**config.mk**
```make
export PLATFORM = asap7
export DESIGN_NAME = serial_fafs
export DESIGN_NICKNAME = d
export VERILOG_FILES = /design/src/rtl/fafs_pkg.sv /design/src/rtl/fafs_bit.sv /design/src/rtl/serial_fafs.sv
export SDC_FILE = /design/constraint.sdc
export NUM_CORES = 1
export LEC_CHECK = 0
export ABC_AREA = 1
export BUFFER_PORTS_ARGS = -buffer_cell BUFx2_ASAP7_75t_R
export CORE_ASPECT_RATIO = 0.7
export CORE_MARGIN = 2
export CORE_UTILIZATION = 54
export CORNER = TC
export CTS_BUF_LIST = BUFx8_ASAP7_75t_R BUFx16f_ASAP7_75t_R
export CTS_CLUSTER_DIAMETER = 15
export CTS_CLUSTER_SIZE = 8
export DETAILED_ROUTE_END_ITERATION = 16
export MAX_ROUTING_LAYER = M5
export PLACE_DENSITY = 0.85
export SLEW_MARGIN = 20
export SYNTH_ARGS = -nofsm -noshare
export SYNTH_HDL_FRONTEND = slang
export SYNTH_HIERARCHICAL = 1
export SYNTH_MINIMUM_KEEP_SIZE = 0
export SYNTH_SLANG_ARGS = --single-unit
```
**constraint.sdc**
```tcl
# times in ps, capacitances in fF
create_clock -name CLK -period 260 [get_ports CLK]
set_input_delay 26 -clock CLK [delete_from_list [all_inputs] [get_ports CLK]]
set_output_delay 26 -clock CLK [all_outputs]
set_load 1 [all_outputs]
```
**src/rtl/fafs_pkg.sv**
```systemverilog
// -----------------------------------------------------------------------------
// fafs_pkg
// Shared definitions for the bit-serial adder/subtractor and its 1-bit cell.
//   state_e  : sequencer states (IDLE / RUN / DONE)
//   MODE_ADD : mode value selecting A+B+CIN
//   MODE_SUB : mode value selecting A-B-CIN
// -----------------------------------------------------------------------------
package fafs_pkg;

  typedef enum logic [1:0] {
    S_IDLE = 2'd0,
    S_RUN  = 2'd1,
    S_DONE = 2'd2
  } state_e;

  localparam logic MODE_ADD = 1'b0;
  localparam logic MODE_SUB = 1'b1;

endpackage : fafs_pkg

```
**src/rtl/fafs_bit.sv**
```systemverilog
// -----------------------------------------------------------------------------
// fafs_bit
// Purely combinational 1-bit full adder / full subtractor cell.
// Ports:
//   a, b  : operand bits
//   c     : carry in (add) or borrow in (subtract)
//   mode  : MODE_ADD or MODE_SUB
//   r     : sum or difference bit
//   cout  : carry out (add) or borrow out (subtract)
// -----------------------------------------------------------------------------
module fafs_bit
  import fafs_pkg::*;
(
  input  logic a,
  input  logic b,
  input  logic c,
  input  logic mode,
  output logic r,
  output logic cout
);

  // Sum and difference bits are the same three-input parity.
  assign r = a ^ b ^ c;

  always_comb begin
    cout = (a & b) | (c & (a ^ b));
    if (mode == MODE_SUB) begin
      cout = (~a & b) | (c & ~(a ^ b));
    end
  end

endmodule : fafs_bit

```
**src/rtl/serial_fafs.sv**
```systemverilog
// -----------------------------------------------------------------------------
// serial_fafs
// Bit-serial adder/subtractor. Two WIDTH-bit operands are processed LSB first,
// one bit per clock, through a single shared fafs_bit cell.
// Ports:
//   CLK    : clock, all state changes on the rising edge
//   RST    : synchronous active-high reset, overrides every other input
//   START  : operation request, only looked at while BUSY=0
//   MODE   : 0 = A+B+CIN, 1 = A-B-CIN
//   A, B   : operands, latched on the accepting edge
//   CIN    : initial carry/borrow, latched with the operands
//   BUSY   : high while bits are being processed
//   DONE   : one-cycle pulse, RESULT/CO/OV valid from this cycle
//   RESULT : sum or difference
//   CO     : final carry (add) or final borrow (subtract)
//   OV     : two's-complement signed overflow
//
// Handshake: a request is accepted on any rising edge where START=1 and
// BUSY=0 (IDLE or DONE). The operation then runs for exactly WIDTH cycles
// with BUSY=1, ignoring START and input changes, and DONE pulses for one
// cycle in the cycle that begins WIDTH edges after the accepting edge.
// RESULT/CO/OV hold from DONE until the next accepting edge.
// -----------------------------------------------------------------------------
module serial_fafs
  import fafs_pkg::*;
#(
  parameter int WIDTH = 8
) (
  input  logic             CLK,
  input  logic             RST,
  input  logic             START,
  input  logic             MODE,
  input  logic [WIDTH-1:0] A,
  input  logic [WIDTH-1:0] B,
  input  logic             CIN,
  output logic             BUSY,
  output logic             DONE,
  output logic [WIDTH-1:0] RESULT,
  output logic             CO,
  output logic             OV
);

  localparam int             CW   = $clog2(WIDTH + 1);
  localparam logic [CW-1:0]  LAST = CW'(WIDTH - 1);

  state_e           state_q, state_d;
  logic [CW-1:0]    cnt_q,   cnt_d;
  logic [WIDTH-1:0] a_q,     a_d;
  logic [WIDTH-1:0] b_q,     b_d;
  logic [WIDTH-1:0] res_q,   res_d;
  logic             mode_q,  mode_d;
  logic             c_q,     c_d;
  logic             co_q,    co_d;
  logic             ov_q,    ov_d;

  logic cell_r;
  logic cell_cout;

  // Operand registers shift right, so bit 0 is always the bit being processed.
  fafs_bit u_cell (
    .a    (a_q[0]),
    .b    (b_q[0]),
    .c    (c_q),
    .mode (mode_q),
    .r    (cell_r),
    .cout (cell_cout)
  );

  always_comb begin
    state_d = state_q;
    cnt_d   = cnt_q;
    a_d     = a_q;
    b_d     = b_q;
    res_d   = res_q;
    mode_d  = mode_q;
    c_d     = c_q;
    co_d    = co_q;
    ov_d    = ov_q;

    case (state_q)
      S_IDLE, S_DONE: begin
        state_d = S_IDLE;
        if (START) begin
          state_d = S_RUN;
          cnt_d   = '0;
          a_d     = A;
          b_d     = B;
          mode_d  = MODE;
          c_d     = CIN;
          res_d   = '0;
          co_d    = 1'b0;
          ov_d    = 1'b0;
        end
      end

      S_RUN: begin
        a_d   = a_q >> 1;
        b_d   = b_q >> 1;
        c_d   = cell_cout;
        cnt_d = cnt_q + CW'(1);
        // Result enters at the MSB; after WIDTH shifts bit 0 sits at the LSB.
        res_d            = res_q >> 1;
        res_d[WIDTH-1]   = cell_r;
        if (cnt_q == LAST) begin
          state_d = S_DONE;
          co_d    = cell_cout;
          // Carry into the MSB differs from carry out of it => signed overflow.
          ov_d    = c_q ^ cell_cout;
        end
      end

      default: state_d = S_IDLE;
    endcase
  end

  always_ff @(posedge CLK) begin
    if (RST) begin
      state_q <= S_IDLE;
      cnt_q   <= '0;
      a_q     <= '0;
      b_q     <= '0;
      res_q   <= '0;
      mode_q  <= 1'b0;
      c_q     <= 1'b0;
      co_q    <= 1'b0;
      ov_q    <= 1'b0;
    end else begin
      state_q <= state_d;
      cnt_q   <= cnt_d;
      a_q     <= a_d;
      b_q     <= b_d;
      res_q   <= res_d;
      mode_q  <= mode_d;
      c_q     <= c_d;
      co_q    <= co_d;
      ov_q    <= ov_d;
    end
  end

  assign BUSY   = (state_q == S_RUN);
  assign DONE   = (state_q == S_DONE);
  assign RESULT = res_q;
  assign CO     = co_q;
  assign OV     = ov_q;

endmodule : serial_fafs

```
**Word-level counts from Yosys, hierarchy flattened**

Index checks and enable logic that the tools add are counted.

- Flip-flop bits (word level): 34
- Input bits: 21
- Output and inout port bits: 12
- Logic and storage cells: 51

- $add $sub $neg: 1
- Eq/ne operators: 5
- Mux-type cells: 19
- Bitwise gates (word level): 11
- Reductions and logical operators: 6

Operators by type and width:

| operator | number |
|---|---|
| $pmux W8 S2 | 3 |
| $mux W8 | 3 |
| $pmux W4 S2 | 1 |
| $mux W1 | 6 |
| $pmux W1 S2 | 3 |
| $add A4 B1 Y4 const B | 1 |
| $and A1 B1 Y1 | 4 |
| $eq A4 B3 Y1 const B | 1 |
| $mux W4 | 1 |
| $pmux W2 S2 | 1 |
| $reduce_and A2 Y1 | 2 |
| $reduce_and A3 Y1 | 1 |
| $xor A1 B1 Y1 | 3 |
| $eq A2 B1 Y1 const B | 1 |
| $eq A2 B2 Y1 const B | 1 |
| $logic_not A2 Y1 | 1 |
| $mux W2 | 1 |
| $ne A2 B1 Y1 const B | 1 |
| $ne A2 B2 Y1 const B | 1 |
| $not A1 Y1 | 2 |
| $or A1 B1 Y1 | 2 |
| $reduce_bool A2 Y1 | 1 |
| $reduce_or A2 Y1 | 1 |

**Logic depth before layout (Yosys ltp)**

- Depth after elaboration: 8
- Depth in mapped cells: 6

**Hierarchy**

The synthesis kept the hierarchy.

By module, submodules not included:

| module | instances | cells an instance | area an instance (um^2) | seq. area each (um^2) |
|---|---|---|---|---|
| serial_fafs | 1 | 180 | 23.897 | 9.914 |
| fafs_bit | 1 | 6 | 0.802 | 0.000 |

**Worst setup path after synthesis**

OpenSTA, ideal clock, no wires.

- Path type: register to register
- Start point: register state_q[0]
- End point: register res_q[0], in the netlist RESULT[0]
- Setup time: 19.7 ps
- Data arrival time: 205.8 ps
- Required time: 240.3 ps
- Path slack: 34.4 ps
- Stages on the path, launching flop included: 6
- Path buffers: 1
- Period minus slack after synthesis: 225.6 ps
- Path through: DFFHQNx1 > NAND2x2 > INVx5 > NOR2x2 > BUFx4f > AO22x2

- Longest elaborated chain between the ends: 4

RTL lines:

| what | line | text |
|---|---|---|
| from (decl) | serial_fafs.sv:46 | `state_e state_q, state_d;` |
| from (signal assigned) | serial_fafs.sv:128 | `state_q <= state_d;` |
| $eq A2 B2 Y1 or $logic_not A2 Y1 (tied branches) | serial_fafs.sv:80 | `case (state_q)` |
| $reduce_or A2 Y1 | serial_fafs.sv:80 |  |
| $ne A2 B2 Y1 (no line) or $reduce_bool A2 Y1 (tied branches) | -- |  |
| $reduce_and A2 Y1 (no line) | -- |  |
| to (signal assigned) | serial_fafs.sv:132 | `res_q <= res_d;` |
| to (decl) | serial_fafs.sv:50 | `logic [WIDTH-1:0] res_q, res_d;` |

Several ways; a longest one is shown, not always the timed one.
A chain may end at the register's enable or synchronous reset.

**Worst setup path after layout**

- Start point: register state_q[1]
- End point: output BUSY

- Longest elaborated chain between the ends: 1

RTL lines:

| what | line | text |
|---|---|---|
| $eq A2 B1 Y1 | serial_fafs.sv:140 | `assign BUSY = (state_q == S_RUN);` |
| to (decl) | serial_fafs.sv:36 | `output logic BUSY,` |

No other way between the ends.

==> metrics <==
top_reg_cell synth DFFHQNx1; synthesized cell area between 20 and 25 µm²; total core area 43.2 µm²; final wirelength roughly 430 µm; crit-path max cell delay around 65 ps; detailed-route via count 1,670; WP buf/inv 3; dpl ws about 26 ps; Yosys warning count 33; Worst Setup SP state_q[1]; total power between 0.3 and 0.4 mW; WL M4 a little over 40 µm; worst hold start B[4]; clock root buffer BUFx8; GPL Wtd Cong roughly 0.55; Final Worst Setup Slack 9.33 ps; DP Wirelength around 330 µm; boundary pin count 33; vias in the first global route approximately 1,600; first-pass GRT wire length between 700 and 800 µm; Slew headroom between 60 and 70%; DR pass1 iterations 2; clk buf depth 2; I/O Buffers 32; number of clock sinks 34; largest net degree at the start of global routing 18; final worst path period share between 90% and 100%; Final Critical Period between 200 and 300 ps; Initial Util a little under three fifths; Peak Freq approximately 4 GHz; most frequent cells in the layout 34 x DFFHQNx1, 33 x INVx1, 32 x BUFx2; crit path kind reg2out; Mapped Cells around 190; wire length per cell roughly 1.6 µm; Critical Path RT 234 ps; CTS H-Tree Depth 2; Synthesized Nets ~210; Synth cell types 23; CP delay by family, top buffers and inverters; M2 wire length ~170 µm; # rows 20; worst r2r src state_q[0]; CTS Hold Bufs 0; Final setup violation count 0; Post-Route Setup TNS 0 ps; register area share after synthesis 40.1%; share of post-route cells with drive strength above 1 roughly 30%; P per Cell Area approximately 12,000 nW/µm²; RSZ-0062 raised after global routing no; drc violations 0; Max VDD drop 3.75 mV; CP Launch Type flop; Worst Hold Class in2reg; status completed; diodes inserted 0; worst hold slack roughly 0.9 ps; Die W roughly 12 µm; Filler Cell Count 220; number of synthesized register bits 34; CTS buffer count 5; die height ~9.7 µm; Slew @ Worst Pin around 97 ps; post-route ant nets 0; CTS tree built; Max-cap violations 0; max-slew violation count 0; Clk Latency, worst-skew pair 47 ps; worst-path maximum fanout 14; critical path arrival 225 ps; Pleak approximately 25 nW; CP max-delay cell DFFHQNx1; Fin Clk Skew ~1.8 ps; Reg clk slew, reported paths roughly 14 ps; Final Util about two thirds; Post-synth ARST share 0%; Final Hold Fails 0; Initial DRC Count 37; Avg Cell Area, Syn ~0.13 µm²; All-Layer GR Usage under 10%; Layout area overhead 18.0%; CP Cell Sequence INVx1 -> NOR2x1 -> BUFx3 -> BUFx2; Crit. End Element output pin; die area ~120 µm²; M3 routed WL between 150 and 200 µm; Nets roughly 250; GRT overflow 0; Vias/cell 6.33; most common cell after layout, fill and taps aside DFFHQNx1
[tightest hold or removal path, stage by stage]
cell and delay, ps:
BUFx2 16, AOI22x1 9, AOI21x1 9
[synth_stat cells, types with 2 or more instances]
library cell / instances / share of area [%]
DFFHQNx1: 34 / 40
INVx1: 33 / 5.8
AOI21x1: 21 / 9.9
NAND2x1: 20 / 7.1
AOI22x1: 16 / 9.4
NOR2x1: 16 / 5.7
AO22x2: 8 / 4.7
BUFx2: 7 / 2.1
OA21x2: 6 / 2.5
AND3x1: 5 / 1.8
OAI21x1: 4 / 1.9
AND2x2: 3 / 1.1
OR3x1: 2 / 0.71
XOR2x1: 2 / 1.4
[worst paths after layout]
check,endpoint,slack [ps],cells past startpoint
worst max register to register,b_q[0],28,7
worst min-delay path,b_q[4],0.9,3
worst min register to register,CO,63,3
worst max-delay path,BUSY,9,4
[layout make-up]
cell class / count / area (µm²) / area share [%]
Multi-Input combinational cell: 109 / 12.3 / 42.4
Sequential cell: 34 / 9.91 / 34.0
Timing Repair Buffer: 41 / 3.12 / 10.7
Inverter: 34 / 1.55 / 5.30
Tap cell: 40 / 1.17 / 4.00
Clock buffer: 6 / 1.05 / 3.60
[cell families (layout without fill, tap and decap cells)]
kind of cell	count (synthesis)	count (layout)	synth area share, %
AND/OR/NAND/NOR	49	49	18.1
flip-flops	34	34	40.1
XOR/XNOR	4	4	2.72
buffers and inverters	43	81	9.86
AO/OA/AOI/OAI	56	56	29.2
[report_power, final]
part | switching (mW) | internal, mW | leakage (nW)
clock network | 0.0496 | 0.0781 | 1.43
logic | 0.0385 | 0.0241 | 15.7
registers | 0.00336 | 0.166 | 7.56
[layer usage]
metal  vias up  global-route usage [%]  part of all wire (%)
M1         677                       -                     -
M2         876                    10.1                    39
M3          88                    8.49                    45
M5           0                    2.02                   6.3
M4          29                    2.72                   9.6
M6           0                       -                     0
M7           -                       -                     0
[per-stage QoR]
step | area (µm²) | cells
global placement | 27.9 | 256
floorplan | 24.7 | 186
finish | 29.1 | 264
CTS | 29.0 | 262
detailed placement | 27.9 | 256
global route | 29.1 | 264
[what timing repair did]
action,in CTS,in global routing
gates resized for setup,0,0
setup endpoints to repair,0,1
setup buffers,0,2
[flip-flops by register name (all words and copies together) (netlist names)]
signal   flops
a_q          8
b_q          8
c_q          1
cnt_q        4
OV           1
state_q      2
mode_q       1
CO           1
RESULT       8
Power figures use the tool's default switching activity.
